## src/rtl/gray_count_monitor.sv

```systemverilog
// gray_count_monitor: Gray-to-binary decoder with a +0/+1 step checker, sticky fault and saturating error count.
// Define GRAY_SYNC_EN to add a two-flop synchronizer on gray_in and sample_en.
module gray_count_monitor #(
  parameter int WIDTH     = 4,
  parameter int ERR_CNT_W = 8
) (
  input  logic                 clk,
  input  logic                 rst_n,
  input  logic [WIDTH-1:0]     gray_in,
  input  logic                 sample_en,
  input  logic                 clear_err,
  output logic [WIDTH-1:0]     bin_out,
  output logic                 bin_valid,
  output logic                 step_err,
  output logic                 fault,
  output logic [ERR_CNT_W-1:0] err_count
);
  typedef enum logic [1:0] {INIT, TRACK, FAULT} state_t;
  state_t               state_q, state_d;
  logic [WIDTH-1:0]     gray_s, dec, delta, prev_bin_q;
  logic                 en_s, illegal, bin_valid_q, step_err_q;
  logic [ERR_CNT_W-1:0] err_cnt_q, err_cnt_d;
`ifdef GRAY_SYNC_EN
  logic [WIDTH-1:0] gray_s1_q, gray_s2_q;
  logic             en_s1_q, en_s2_q;
  always_ff @(posedge clk or negedge rst_n) begin
    if (!rst_n) begin
      gray_s1_q <= '0;
      gray_s2_q <= '0;
      en_s1_q   <= 1'b0;
      en_s2_q   <= 1'b0;
    end else begin
      gray_s1_q <= gray_in;
      gray_s2_q <= gray_s1_q;
      en_s1_q   <= sample_en;
      en_s2_q   <= en_s1_q;
    end
  end
  assign gray_s = gray_s2_q;
  assign en_s   = en_s2_q;
`else
  assign gray_s = gray_in;
  assign en_s   = sample_en;
`endif
  // Each binary bit is the XOR of all Gray bits at or above it.
  for (genvar i = 0; i < WIDTH; i++) begin : g_dec
    assign dec[i] = ^gray_s[WIDTH-1:i];
  end
  assign delta   = dec - prev_bin_q;
  assign illegal = en_s && (state_q != INIT) && (delta[WIDTH-1:1] != '0);
  always_comb begin
    state_d   = state_q;
    err_cnt_d = err_cnt_q;
    state_d   = illegal                          ? FAULT :
                (state_q == INIT && en_s)        ? TRACK :
                (state_q == FAULT && clear_err)  ? TRACK : state_q;
    err_cnt_d = illegal   ? (clear_err ? ERR_CNT_W'(1) : (&err_cnt_q ? err_cnt_q : err_cnt_q + 1'b1)) :
                clear_err ? '0 : err_cnt_q;
  end
  always_ff @(posedge clk or negedge rst_n) begin
    if (!rst_n) begin
      state_q     <= INIT;
      prev_bin_q  <= '0;
      bin_valid_q <= 1'b0;
      step_err_q  <= 1'b0;
      err_cnt_q   <= '0;
    end else begin
      state_q     <= state_d;
      prev_bin_q  <= en_s ? dec : prev_bin_q;
      bin_valid_q <= en_s;
      step_err_q  <= illegal;
      err_cnt_q   <= err_cnt_d;
    end
  end
  assign bin_out   = prev_bin_q;
  assign bin_valid = bin_valid_q;
  assign step_err  = step_err_q;
  assign fault     = (state_q == FAULT);
  assign err_count = err_cnt_q;
endmodule
```

## config.mk

```make
export PLATFORM = asap7
export DESIGN_NAME = gray_count_monitor
export DESIGN_NICKNAME = d
export VERILOG_FILES = /design/src/rtl/gray_count_monitor.sv
export SDC_FILE = /design/constraint.sdc
export NUM_CORES = 1
export LEC_CHECK = 0
export ABC_AREA = 1
export BUFFER_PORTS_ARGS = -buffer_cell BUFx2_ASAP7_75t_R
export CORE_UTILIZATION = 35
export CORNER = TC
export CTS_CLUSTER_SIZE = 25
export DETAILED_ROUTE_END_ITERATION = 10
export MAX_ROUTING_LAYER = M5
export PLACE_DENSITY = 0.58
export SLEW_MARGIN = 25
export SYNTH_ARGS = -nofsm -noshare
export SYNTH_HDL_FRONTEND = slang
export SYNTH_SLANG_ARGS = --single-unit
```

## constraint.sdc

```tcl
# times in ps, capacitances in fF
create_clock -name clk -period 480 [get_ports clk]
set_clock_uncertainty 10 [all_clocks]
set_input_delay 144 -clock clk [delete_from_list [all_inputs] [get_ports clk]]
set_output_delay 144 -clock clk [all_outputs]
set_load 0.5 [all_outputs]
```

; After elaboration in Yosys (flattened, before gate mapping)
; Cells that the tools add are included.
[word_totals]
reg_bits = 16
input_bits = 8
output_inout_bits = 15
elab_cells = 30
[op_classes]
n_addsub = 2
n_eq_ne = 2
mux = 7
reduce_logical = 14
[op_table]
columns = operator, n
row1 = 8-bit 2-to-1 mux, 4
row2 = 8-bit by 1-bit adder with 8-bit output (second input constant), 1
row3 = 8-bit AND reduction, 1
row4 = 2-bit 2-to-1 mux, 3
row5 = 3-bit nonzero test, 2
row6 = 1-bit logical AND, 4
row7 = 2-bit nonzero test, 2
row8 = 4-bit XOR reduction, 1
row9 = 4-bit subtractor, 1
row10 = 3-bit XOR reduction, 1
row11 = 2-bit equality test (second input constant), 1
row12 = 2-bit zero test, 1
row13 = 2-bit inequality test (second input constant), 1
row14 = 2-bit AND reduction, 1
row15 = 2-bit XOR reduction, 1

; Depth between registers and ports, before layout
; Gate-level depths: netlist of the first run.
[depth]
depth_word = 6
ltp_mapped = 14
depth_no_buf = 14

; Least setup slack after synthesis of the first run
; OpenSTA, ideal clock, no wires.
[synth_timing]
path_kind = input-to-reg
start = in gray_in[2]
end = reg err_cnt_q[3], in the netlist err_count[3]
setup_time_ps = 28.6
arrival_time_ps = 441.3
required_ps = 441.4
setup_slack_ps = 0.1
path_stages = 13
path_buffers = 0
cell_sequence = XNOR2x2 OR2x2 NAND2x2 NOR2x2 INVx3 FAx1 OA21x2 OAI21x1 INVx1 OAI21x1 OAI21x1 OAI21x1 OAI21x1
[synth_via]
elab_chain_len = 6
word_cells_on_any_way = 9
cone_classes = add/sub: 1 / mux: 1 / reduce/logical: 7
[synth_lines]
columns = element, line
row1 = start: declaration, 9  ; input logic [WIDTH-1:0] gray_in,
row2 = 4-bit XOR reduction (tied with other cells), 47  ; assign dec[i] = ^gray_s[WIDTH-1:i];
row3 = 4-bit subtractor (*), 49  ; assign delta = dec - prev_bin_q;
row4 = 3-bit nonzero test (*), 50  ; assign illegal = en_s && (state_q != INIT) && (delta[WIDTH-1:1] != '0);
row5 = 1-bit logical AND (*), 50
row6 = 2-bit nonzero test (no source line), -
row7 = 2-bit AND reduction (no source line), -
row8 = end signal: assignment, 72  ; err_cnt_q <= err_cnt_d;
row9 = end: declaration, 22  ; logic [ERR_CNT_W-1:0] err_cnt_q, err_cnt_d;
; Every way passes the cells marked *; elsewhere a longest branch is shown, timed or not.
; A chain may end at the register's enable or synchronous reset.

; Final worst setup path of the first run
[layout_timing]
start = in gray_in[3]
end = reg err_cnt_q[1], in the netlist err_count[1]
; Same word-level chain as after synthesis.

==> qor.txt, run 1 <==
grt M3 use: 0.103
pin count of the biggest net entering global routing: 17
count of mapped cells out of synthesis: 130
aggregate global routing overflow: 0
initial core utilization: 0.362
distinct cell type count after synthesis: 25
master cell of the clock root buffer: BUFx2_ASAP7_75t_R
Yosys warnings: 1
vias after detailed routing: 1,137
global-route wire length before repair: 495 um
routability-driven placement congestion ratio: 0.534
per-cell routed wire length: 1.19 um
setup bufs post-CTS: 0
CTS hold repair buffers: 0
area of the die: 79.5 um2
count of nets after finishing: 189
biggest fanout along the worst timing path: 7
total count of hold-check failures in the final report: 0
internal power contribution: 85.9 uW
final routed wirelength across all metal layers: 272 um
Setup-failing EPs final: 0
Post-Layout Inst Area: 21.4 um2
Max Clk Rate: 2.25 GHz
switching share of total power: 0.403
Pwr Density: 6720 nW/um2
die extent in x: 8.92 um
number of nets with antenna violations after detailed routing: 0
kind of capture point of the worst setup path: flop
combined area of the multi-input logic cells: 8.85 um2
die boundary height: 8.92 um
final cycle utilization of the critical path: 0.927
share of flip-flops with an asynchronous set or reset after synthesis: 1.00
Tightest Hold Check Type: flop to flop
Seq. cell area: 6.07 um2
Layout area overhead: 27.9%
M2 layer usage reported by global route: 0.101
Req. time, crit path: 494 ps
Pins Over Slew Limit: 0
antenna diode count: 0
dominant cell type by area after synthesis: DFFASRHQNx1_ASAP7_75t_R
worst setup slack for register-to-register paths: 148 ps
first element of the critical path: gray_in[3]
Startpoint Class: primary input
termination of the worst setup path: err_count[1]
All-Layer GR Usage: 0.0636
average size of a mapped cell: 0.129 um2
fraction of layout cells with a size suffix above 1: 0.330
cell types with the largest area share after synthesis: DFFASRHQNx1_ASAP7_75t_R (36%), OAI21x1_ASAP7_75t_R (13%), NOR2x1_ASAP7_75t_R (8.9%)
Setup CP Type: primary input to flop
number of sinks on the clock net: 16
worst endpoint data arrival time: 459 ps
clock tree from TritonCTS: done
DRT iter0 DRCs: 15
reg-to-reg critical path startpoint: bin_out[0]
number of inserted filler cells in the final layout: 273
reported net switching power: 58.0 uW
maximum buffer depth of the clock tree: 2
post-synthesis instance area: 16.7 um2
number of register bits inferred by synthesis: 16
num rows: 25
final routed DRC violation total: 0
number of max-capacitance violations reported: 0
global-route M4 utilization: 0.0110
number of I/O port buffers: 22
combinational cell fraction of total power: 0.492
worst r2r dst: err_count[1]
Final TNS setup: 0 ps
detailed placement HPWL: 237 um
worst slew pin tran: 74.6 ps
routing layer with the top usage in global route: M3
leakage: 0.0148 uW
unrepaired setup endpoints after global routing: false
status: finished clean
area share of the largest cell type after synthesis: 0.362
share of total power in the clock network: 0.178
Commonest cells post-synth: INVx1_ASAP7_75t_R (27), OAI21x1_ASAP7_75t_R (18), NOR2x1_ASAP7_75t_R (17)
number of primary I/O pins: 23
FF-to-FF path depth: 10
sequential area share after synthesis: 0.362
CTS-repair resized insts: 0
portion of total power attributed to sequential cells: 0.329
most frequently used cell type in the post-synthesis netlist: INVx1_ASAP7_75t_R
First-pass DRT Iterations: 2
ys flop type: DFFASRHQNx1_ASAP7_75t_R
standard cell core area: 46.3 um2
Post-Place Cell Area: 21.0 um2
level count of the clock H-tree: 1
clock slew seen by the registers of the worst setup and hold paths: 28 ps
later-pin clock latency in the skew report: 44 ps
number of vias per cell: 4.97
Num CTS Buffers: 3
via count of the first global-routing pass: 1,183
worst voltage drop across the vdd grid: 0.00161 V
worst relative slew slack: 0.767
Tmin final: 445 ps
[sequential cells by signal, indices dropped and copies added (netlist names)]
| signal | flops |
|---|---|
| state_q | 2 |
| err_count | 8 |
| bin_valid | 1 |
| step_err | 1 |
| bin_out | 4 |
[critical path: stages]
cell,delay [ps]
BUFx2_ASAP7_75t_R,16
XNOR2x2_ASAP7_75t_R,39
OR2x2_ASAP7_75t_R,27
NAND2x2_ASAP7_75t_R,14
NOR2x2_ASAP7_75t_R,14
INVx3_ASAP7_75t_R,12
FAx1_ASAP7_75t_R,42
OA21x2_ASAP7_75t_R,30
OAI21x1_ASAP7_75t_R,12
INVx1_ASAP7_75t_R,13
OAI21x1_ASAP7_75t_R,12
OAI21x1_ASAP7_75t_R,24
OAI21x1_ASAP7_75t_R,36
OAI21x1_ASAP7_75t_R,21
[power by group through the flow]
stage,Clock (uW),Combinational (uW),Sequential [uW]
floorplan,0,54.0,47.6
global placement,0,70.4,48.3
detailed placement,0,71.5,48.5
CTS,26.3,71.6,47.5
global route,27.3,75.3,48.2
finish,25.6,70.8,47.4
[worst min-delay path by stage]
stage	cells after the start	end	startpoint	slack (ps)
CTS	1	err_count[4]	err_count[4]	45
global route	1	err_count[4]	err_count[4]	49
detailed placement	1	err_count[4]	err_count[4]	47
floorplan	1	err_count[6]	err_count[6]	45
finish	1	err_count[4]	err_count[4]	45
global placement	1	err_count[5]	err_count[5]	47
[cells in the final DEF (no fill, tap or decap)]
| cell | Yosys | layout |
|---|---|---|
| INVx1_ASAP7_75t_R | 27 | 27 |
| BUFx2_ASAP7_75t_R | 0 | 25 |
| OAI21x1_ASAP7_75t_R | 18 | 18 |
| NOR2x1_ASAP7_75t_R | 17 | 17 |
| DFFASRHQNx1_ASAP7_75t_R | 16 | 16 |
| TIEHIx1_ASAP7_75t_R | 1 | 16 |
| BUFx3_ASAP7_75t_R | 0 | 10 |
| AO21x1_ASAP7_75t_R | 7 | 7 |
| NAND2x1_ASAP7_75t_R | 6 | 6 |
| XOR2x2_ASAP7_75t_R | 5 | 5 |
| AND3x1_ASAP7_75t_R | 5 | 5 |
| OA21x2_ASAP7_75t_R | 4 | 4 |
| AOI21x1_ASAP7_75t_R | 4 | 4 |
| XNOR2x2_ASAP7_75t_R | 3 | 3 |
| AND2x2_ASAP7_75t_R | 3 | 3 |
| NAND2x2_ASAP7_75t_R | 2 | 2 |
| OR2x2_ASAP7_75t_R | 1 | 1 |
| NOR2x2_ASAP7_75t_R | 1 | 1 |
| INVx3_ASAP7_75t_R | 1 | 1 |
| NAND3x1_ASAP7_75t_R | 1 | 1 |
| XOR2x1_ASAP7_75t_R | 1 | 1 |
| INVx2_ASAP7_75t_R | 1 | 1 |
| OR3x1_ASAP7_75t_R | 1 | 1 |
| OR2x4_ASAP7_75t_R | 1 | 1 |
| FAx1_ASAP7_75t_R | 1 | 1 |
| BUFx8_ASAP7_75t_R | 1 | 1 |
| BUFx6f_ASAP7_75t_R | 2 | 1 |
[stage by stage]
step	worst slack [ps]	util	hold WS, ps	total power [uW]	cells
floorplan	0.0570	-	44.7	102	145
global placement	-10.2	0.454	46.6	119	225
detailed placement	-19.2	0.454	46.7	120	225
CTS	34.2	0.462	45.2	145	229
global route	19.3	0.462	48.6	151	229
finish	35.0	0.462	45.3	144	229
[metal layers]
| metal | wire [um] | vias up |
|---|---|---|
| M7 | 0 | - |
| M6 | 0 | 0 |
| M5 | 12 | 0 |
| M4 | 13 | 19 |
| M3 | 139 | 35 |
| M2 | 107 | 609 |
| M1 | - | 474 |
[cells by family after synthesis]
group,Yosys count,share of synthesized area
AND/OR/NAND/NOR,38,0.215
AO/OA/AOI/OAI,33,0.214
buffers and inverters,32,0.106
flip-flops,16,0.362
XOR/XNOR,9,0.0871
adder cells (fa/ha/maj),1,0.0122
other,1,0.00261
[layout make-up]
cell class,instances,share of cell area
Tie cell,16,0.0327
Inverter,29,0.0613
Clock buffer,4,0.0184
Sequential cell,16,0.283
Tap cell,50,0.0681
Multi-Input combinational cell,81,0.413
Timing Repair Buffer,33,0.123
Power figures use the tool's default switching activity.
==> run 2, diff against run 1 <==
- ABC_AREA: 1 -> not set
- CORE_UTILIZATION: 35 -> 25
- PLACE_DENSITY: 0.58 -> 0.46
==> qor.txt, run 2 <==
number of vias per cell: 5.05 (was 4.97)
global-route wire length before repair: 453 um (was 495 um)
pin count of the biggest net entering global routing: 17 (unchanged)
status: finished clean (unchanged)
clock tree from TritonCTS: done (unchanged)
cell types with the largest area share after synthesis: DFFASRHQNx1_ASAP7_75t_R (40%), XNOR2x2_ASAP7_75t_R (6.4%), NAND2x1_ASAP7_75t_R (5.8%) (was DFFASRHQNx1_ASAP7_75t_R (36%), OAI21x1_ASAP7_75t_R (13%), NOR2x1_ASAP7_75t_R (8.9%))
clock slew seen by the registers of the worst setup and hold paths: 29 ps (was 28 ps)
worst-path cell with the longest stage delay: OR4x2_ASAP7_75t_R (was FAx1_ASAP7_75t_R)
Startpoint Class: primary input (unchanged)
routability-driven placement congestion ratio: 0.572 (was 0.534)
number of primary I/O pins: 23 (unchanged)
placed instance count: 207 (was 225)
fraction of layout cells with a size suffix above 1: 0.374 (was 0.330)
number of I/O port buffers: 22 (unchanged)
Post-Place Cell Area: 19.5 um2 (was 21.0 um2)
worst relative slew slack: 0.703 (was 0.767)
Pwr Density: 6950 nW/um2 (was 6720 nW/um2)
CTS hold repair buffers: 0 (unchanged)
area of the die: 95.2 um2 (was 79.5 um2)
Commonest cells post-synth: INVx1_ASAP7_75t_R (18), DFFASRHQNx1_ASAP7_75t_R (16), NAND2x1_ASAP7_75t_R (10) (was INVx1_ASAP7_75t_R (27), OAI21x1_ASAP7_75t_R (18), NOR2x1_ASAP7_75t_R (17))
kind of capture point of the worst setup path: flop (unchanged)
Yosys warnings: 1 (unchanged)
most frequently used cell type in the post-synthesis netlist: INVx1_ASAP7_75t_R (unchanged)
final cycle utilization of the critical path: 0.940 (was 0.927)
Layout area overhead: 32.1% (was 27.9%)
CTS-repair resized insts: 0 (unchanged)
count of nets after finishing: 165 (was 189)
maximum buffer depth of the clock tree: 2 (unchanged)
dominant cell type by area after synthesis: DFFASRHQNx1_ASAP7_75t_R (unchanged)
aggregate global routing overflow: 0 (unchanged)
antenna diode count: 0 (unchanged)
Max Clk Rate: 2.22 GHz (was 2.25 GHz)
leakage: 0.0128 uW (was 0.0148 uW)
cell occurring most often along the worst timing path: XNOR2x2_ASAP7_75t_R (was OAI21x1_ASAP7_75t_R)
tightest hold margin: 57.5 ps (was 45.3 ps)
DRT iter0 DRCs: 25 (was 15)
series of cell instances along the critical path: BUFx2, XNOR2x2, XNOR2x1, NAND2x1, FAx1, XOR2x2, XNOR2x2, AND5x1, OR4x2, NOR3x1, OA21x2 (was BUFx2, XNOR2x2, OR2x2, NAND2x2, NOR2x2, INVx3, FAx1, OA21x2, OAI21x1, INVx1, OAI21x1, OAI21x1, OAI21x1, OAI21x1)
master cell of the clock root buffer: BUFx2_ASAP7_75t_R (unchanged)
die boundary height: 9.76 um (was 8.92 um)
per-cell routed wire length: 1.32 um (was 1.19 um)
Tmin final: 451 ps (was 445 ps)
number of sinks on the clock net: 16 (unchanged)
worst slew pin tran: 94.9 ps (was 74.6 ps)
Final Instance Count excl. Fillers: 211 (was 229)
setup bufs post-CTS: 0 (unchanged)
All-Layer GR Usage: 0.0485 (was 0.0636)
most frequent standard cell in the layout excluding fill and tap cells: BUFx2_ASAP7_75t_R (was INVx1_ASAP7_75t_R)
Setup CP Type: primary input to flop (unchanged)
Largest register FFs: 8 (unchanged)
unrepaired setup endpoints after global routing: false (unchanged)
worst voltage drop across the vdd grid: 0.00120 V (was 0.00161 V)
area share of the largest cell type after synthesis: 0.403 (was 0.362)
final routed DRC violation total: 0 (unchanged)
total count of hold-check failures in the final report: 0 (unchanged)
Hold Path Cell Cnt: 1 (unchanged)
standard cell core area: 58.4 um2 (was 46.3 um2)
number of max-capacitance violations reported: 0 (unchanged)
count of mapped cells out of synthesis: 108 (was 130)
Num CTS Buffers: 3 (unchanged)
FF-to-FF path depth: 9 (was 10)
post-synthesis instance area: 15.0 um2 (was 16.7 um2)
First-pass DRT Iterations: 2 (unchanged)
ys flop type: DFFASRHQNx1_ASAP7_75t_R (unchanged)
level count of the clock H-tree: 1 (unchanged)
vias after detailed routing: 1,065 (was 1,137)
top library cells by usage in the layout, fill and taps aside: BUFx2_ASAP7_75t_R (25), INVx1_ASAP7_75t_R (18), DFFASRHQNx1_ASAP7_75t_R (16), TIEHIx1_ASAP7_75t_R (16), NAND2x1_ASAP7_75t_R (10) (was INVx1_ASAP7_75t_R (27), BUFx2_ASAP7_75t_R (25), OAI21x1_ASAP7_75t_R (18))
number of nets with antenna violations after detailed routing: 0 (unchanged)
Req. time, crit path: 497 ps (was 494 ps)
Final Total Pwr: 138 uW (was 144 uW)
distinct cell type count after synthesis: 31 (was 25)
Setup-failing EPs final: 0 (unchanged)
later-pin clock latency in the skew report: 44 ps (about the same)
final routed wirelength across all metal layers: 278 um (was 272 um)
number of register bits inferred by synthesis: 16 (unchanged)
biggest fanout along the worst timing path: 5 (was 7)
via count of the first global-routing pass: 1,037 (was 1,183)
Pins Over Slew Limit: 0 (unchanged)
sequential area share after synthesis: 0.403 (was 0.362)
initial core utilization: 0.258 (was 0.362)
Tightest Hold Check Type: flop to flop (unchanged)
detailed placement HPWL: 222 um (was 237 um)
average size of a mapped cell: 0.139 um2 (was 0.129 um2)
worst endpoint data arrival time: 469 ps (was 459 ps)
share of flip-flops with an asynchronous set or reset after synthesis: 1.00 (unchanged)
Post-Layout Inst Area: 19.9 um2 (was 21.4 um2)
die extent in x: 9.76 um (was 8.92 um)
num rows: 28 (was 25)
highest cell delay on the worst timing path: 55 ps (was 42 ps)
[run 2: worst max-delay path, delay by kind of cell]
| family | cells | cell delay (ps) |
|---|---|---|
| buf+inv | 1 | 16 |
| compound gates | 1 | 26 |
| simple gates | 4 | 120 |
| xor+xnor | 4 | 139 |
| fa+ha+maj | 1 | 22 |
[run 2: area by class of cell]
type,count,area (um2)
Clock buffer,4,0.394
Fill cell,320,38.5
Inverter,19,0.846
Multi-Input combinational cell,71,8.02
Sequential cell,16,6.07
Tap cell,56,1.63
Tie cell,16,0.700
Timing Repair Buffer,29,2.22
[run 2: worst paths after layout]
kind / startpoint / end / slack (ps)
worst max-delay path: gray_in[1] / err_count[7] / 29
worst max register to register: bin_out[0] / err_count[7] / 117
max in group asynchronous: rst_n / bin_out[1] / 347
min in group asynchronous: rst_n / err_count[4] / 92
worst min register to register: err_count[7] / err_count[6] / 58
worst min-delay path: err_count[7] / err_count[6] / 58
[run 2: power by group]
part | switching [uW] | leakage (uW) | internal, uW
logic | 30.9 | 0.00972 | 34.4
registers | 7.00 | 0.00260 | 39.6
clock network | 12.7 | 0.000443 | 13.4
[run 2: per-stage QoR]
step                setup TNS, ps  utilization  setup WS, ps
floorplan                   -8.80            -         -7.09
global placement             -129        0.334         -19.5
detailed placement           -153        0.334         -22.7
CTS                             0        0.340          30.0
global route                    0        0.340          21.7
finish                          0        0.340          28.8
[run 2: metal layers]
layer | wire (um) | global-route usage | share of wire
M2 | 124 | 0.0877 | 0.45
M3 | 132 | 0.0680 | 0.47
M4 | 10 | 0.00675 | 0.036
M5 | 11 | 0.0202 | 0.040
M6 | 0 | - | 0
M7 | 0 | - | 0
[run 2: cell families (layout without fill, tap and decap cells)]
kind of cell               count (synthesis)  after routing  synth area share
and+or+nand+nor                           37             37             0.234
AOI/OAI and AO/OA                         22             22             0.166
buffers and inverters                     20             52            0.0610
DFF                                       16             16             0.403
xor gates and xnor gates                  11             11             0.119
adders and majority gates                  1              1            0.0136
other                                      1             16           0.00291
==> run 3, diff against run 2 <==
- ABC_AREA: not set -> 1
- PLACE_DENSITY: 0.46 -> 0.45
==> qor.txt, run 3 (synthesis gave the netlist of run 1 again) <==
die boundary height: 10.2 um (was 9.76 um)
combined area of the multi-input logic cells: 8.85 um2 (was 8.02 um2)
Pwr Density: 6350 nW/um2 (was 6950 nW/um2)
level count of the clock H-tree: 1 (unchanged)
placed instance count: 234 (was 207)
detailed placement HPWL: 245 um (was 222 um)
later-pin clock latency in the skew report: 43 ps (was 44 ps)
WL M2: 121 um (was 124 um)
number of inserted filler cells in the final layout: 350 (was 320)
DRT iter0 DRCs: 15 (was 25)
routability-driven placement congestion ratio: 0.550 (was 0.572)
Largest register FFs: 8 (unchanged)
final routed wirelength across all metal layers: 288 um (was 278 um)
fraction of layout cells with a size suffix above 1: 0.322 (was 0.374)
total count of hold-check failures in the final report: 0 (unchanged)
Pins Over Slew Limit: 0 (unchanged)
unrepaired setup endpoints after global routing: false (unchanged)
final routed DRC violation total: 0 (unchanged)
pin count of the biggest net entering global routing: 17 (unchanged)
per-cell routed wire length: 1.22 um (was 1.32 um)
Num CTS Buffers: 3 (unchanged)
CTS hold repair buffers: 0 (unchanged)
global-route wire length before repair: 496 um (was 453 um)
M4 routed WL: 20 um (was 10 um)
Final Total Pwr: 136 uW (was 138 uW)
kind of capture point of the worst setup path: flop (unchanged)
number of I/O port buffers: 22 (unchanged)
number of vias per cell: 4.83 (was 5.05)
leakage: 0.0145 uW (was 0.0128 uW)
Final Instance Count excl. Fillers: 237 (was 211)
Setup-failing EPs final: 0 (unchanged)
most frequent standard cell in the layout excluding fill and tap cells: INVx1_ASAP7_75t_R (was BUFx2_ASAP7_75t_R)
number of sinks on the clock net: 16 (unchanged)
Layout area overhead: 28.0% (was 32.1%)
standard cell core area: 66.0 um2 (was 58.4 um2)
number of primary I/O pins: 23 (unchanged)
All-Layer GR Usage: 0.0499 (was 0.0485)
maximum buffer depth of the clock tree: 2 (unchanged)
biggest fanout along the worst timing path: 7 (was 5)
antenna diode count: 0 (unchanged)
Setup CP Type: primary input to flop (unchanged)
Tightest Hold Check Type: flop to flop (unchanged)
worst relative slew slack: 0.767 (was 0.703)
aggregate global routing overflow: 0 (unchanged)
highest metal used: M5 (unchanged)
Seq. cell area: 6.07 um2 (unchanged)
count of nets after finishing: 188 (was 165)
Tmin final: 444 ps (was 451 ps)
clock tree from TritonCTS: done (unchanged)
via count of the first global-routing pass: 1,159 (was 1,037)
routed wire length on M3: 137 um (was 132 um)
First-pass DRT Iterations: 3 (was 2)
initial core utilization: 0.253 (was 0.258)
Startpoint Class: primary input (unchanged)
die extent in x: 10.2 um (was 9.76 um)
vias after detailed routing: 1,145 (was 1,065)
setup bufs post-CTS: 0 (unchanged)
Post-Layout Inst Area: 21.4 um2 (was 19.9 um2)
clock slew seen by the registers of the worst setup and hold paths: 28 ps (was 29 ps)
worst slew pin tran: 74.7 ps (was 94.9 ps)
Max Clk Rate: 2.25 GHz (was 2.22 GHz)
final cycle utilization of the critical path: 0.925 (was 0.940)
top library cells by usage in the layout, fill and taps aside: INVx1_ASAP7_75t_R (27), BUFx2_ASAP7_75t_R (25), OAI21x1_ASAP7_75t_R (18) (was BUFx2_ASAP7_75t_R (25), INVx1_ASAP7_75t_R (18), DFFASRHQNx1_ASAP7_75t_R (16), TIEHIx1_ASAP7_75t_R (16), NAND2x1_ASAP7_75t_R (10))
number of nets with antenna violations after detailed routing: 0 (unchanged)
number of max-capacitance violations reported: 0 (unchanged)
worst voltage drop across the vdd grid: 0.000882 V (was 0.00120 V)
Req. time, crit path: 494 ps (was 497 ps)
area of the die: 104 um2 (was 95.2 um2)
CTS-repair resized insts: 0 (unchanged)
num rows: 30 (was 28)
master cell of the clock root buffer: BUFx2_ASAP7_75t_R (unchanged)
worst endpoint data arrival time: 458 ps (was 469 ps)
Post-Place Cell Area: 21.2 um2 (was 19.5 um2)
status: finished clean (unchanged)
tightest hold margin: 45.0 ps (was 57.5 ps)
==> run 3: per-stage QoR <==
step           worst slack [ps]  TNS, ps  utilization
2_1_floorplan            0.0570        0            -
3_3_place_gp              -12.8    -88.2        0.321
3_5_place_dp              -18.2     -125        0.321
4_1_cts                    34.7        0        0.325
5_1_grt                    19.3        0        0.325
6_report                   35.8        0        0.325
==> run 3: final cells by class <==
class	count	area share
Tie cell	16	0.0327
Clock buffer	3	0.0102
Sequential cell	16	0.283
Timing Repair Buffer	32	0.118
Inverter	29	0.0612
Tap cell	60	0.0816
Multi-Input combinational cell	81	0.413
==> run 3: critical path, cell delays in order <==
cell and delay [ps]:
BUFx2_ASAP7_75t_R 16, XNOR2x2_ASAP7_75t_R 39, OR2x2_ASAP7_75t_R 27, NAND2x2_ASAP7_75t_R 14, NOR2x2_ASAP7_75t_R 14, INVx3_ASAP7_75t_R 12, FAx1_ASAP7_75t_R 42, OA21x2_ASAP7_75t_R 29
OAI21x1_ASAP7_75t_R 12, INVx1_ASAP7_75t_R 13, OAI21x1_ASAP7_75t_R 12, OAI21x1_ASAP7_75t_R 25, OAI21x1_ASAP7_75t_R 36, OAI21x1_ASAP7_75t_R 21
==> run 3: metal layers <==
metal	GRT usage	vias up
M1	-	472
M2	0.0851	624
M3	0.0740	38
M4	0.0133	11
M5	0.0151	0
M6	-	0
M7	-	-
==> run 3: power by group <==
group | leakage [uW] | internal [uW] | switching, uW
Sequential | 0.00257 | 38.8 | 8.59
Clock | 0.000205 | 6.52 | 12.0
Combinational | 0.0117 | 33.3 | 36.8
Total | 0.0145 | 78.6 | 57.4
==> run 3: worst paths after layout <==
path                               from            to  slack, ps  cells past startpoint
max                          gray_in[2]  err_count[1]         36                     14
min reg2reg                err_count[6]  err_count[6]         45                      1
max reg2reg                  bin_out[0]  err_count[1]        148                     10
min in group asynchronous         rst_n      step_err         93                      1
max in group asynchronous         rst_n  err_count[4]        345                      1
min                        err_count[6]  err_count[6]         45                      1
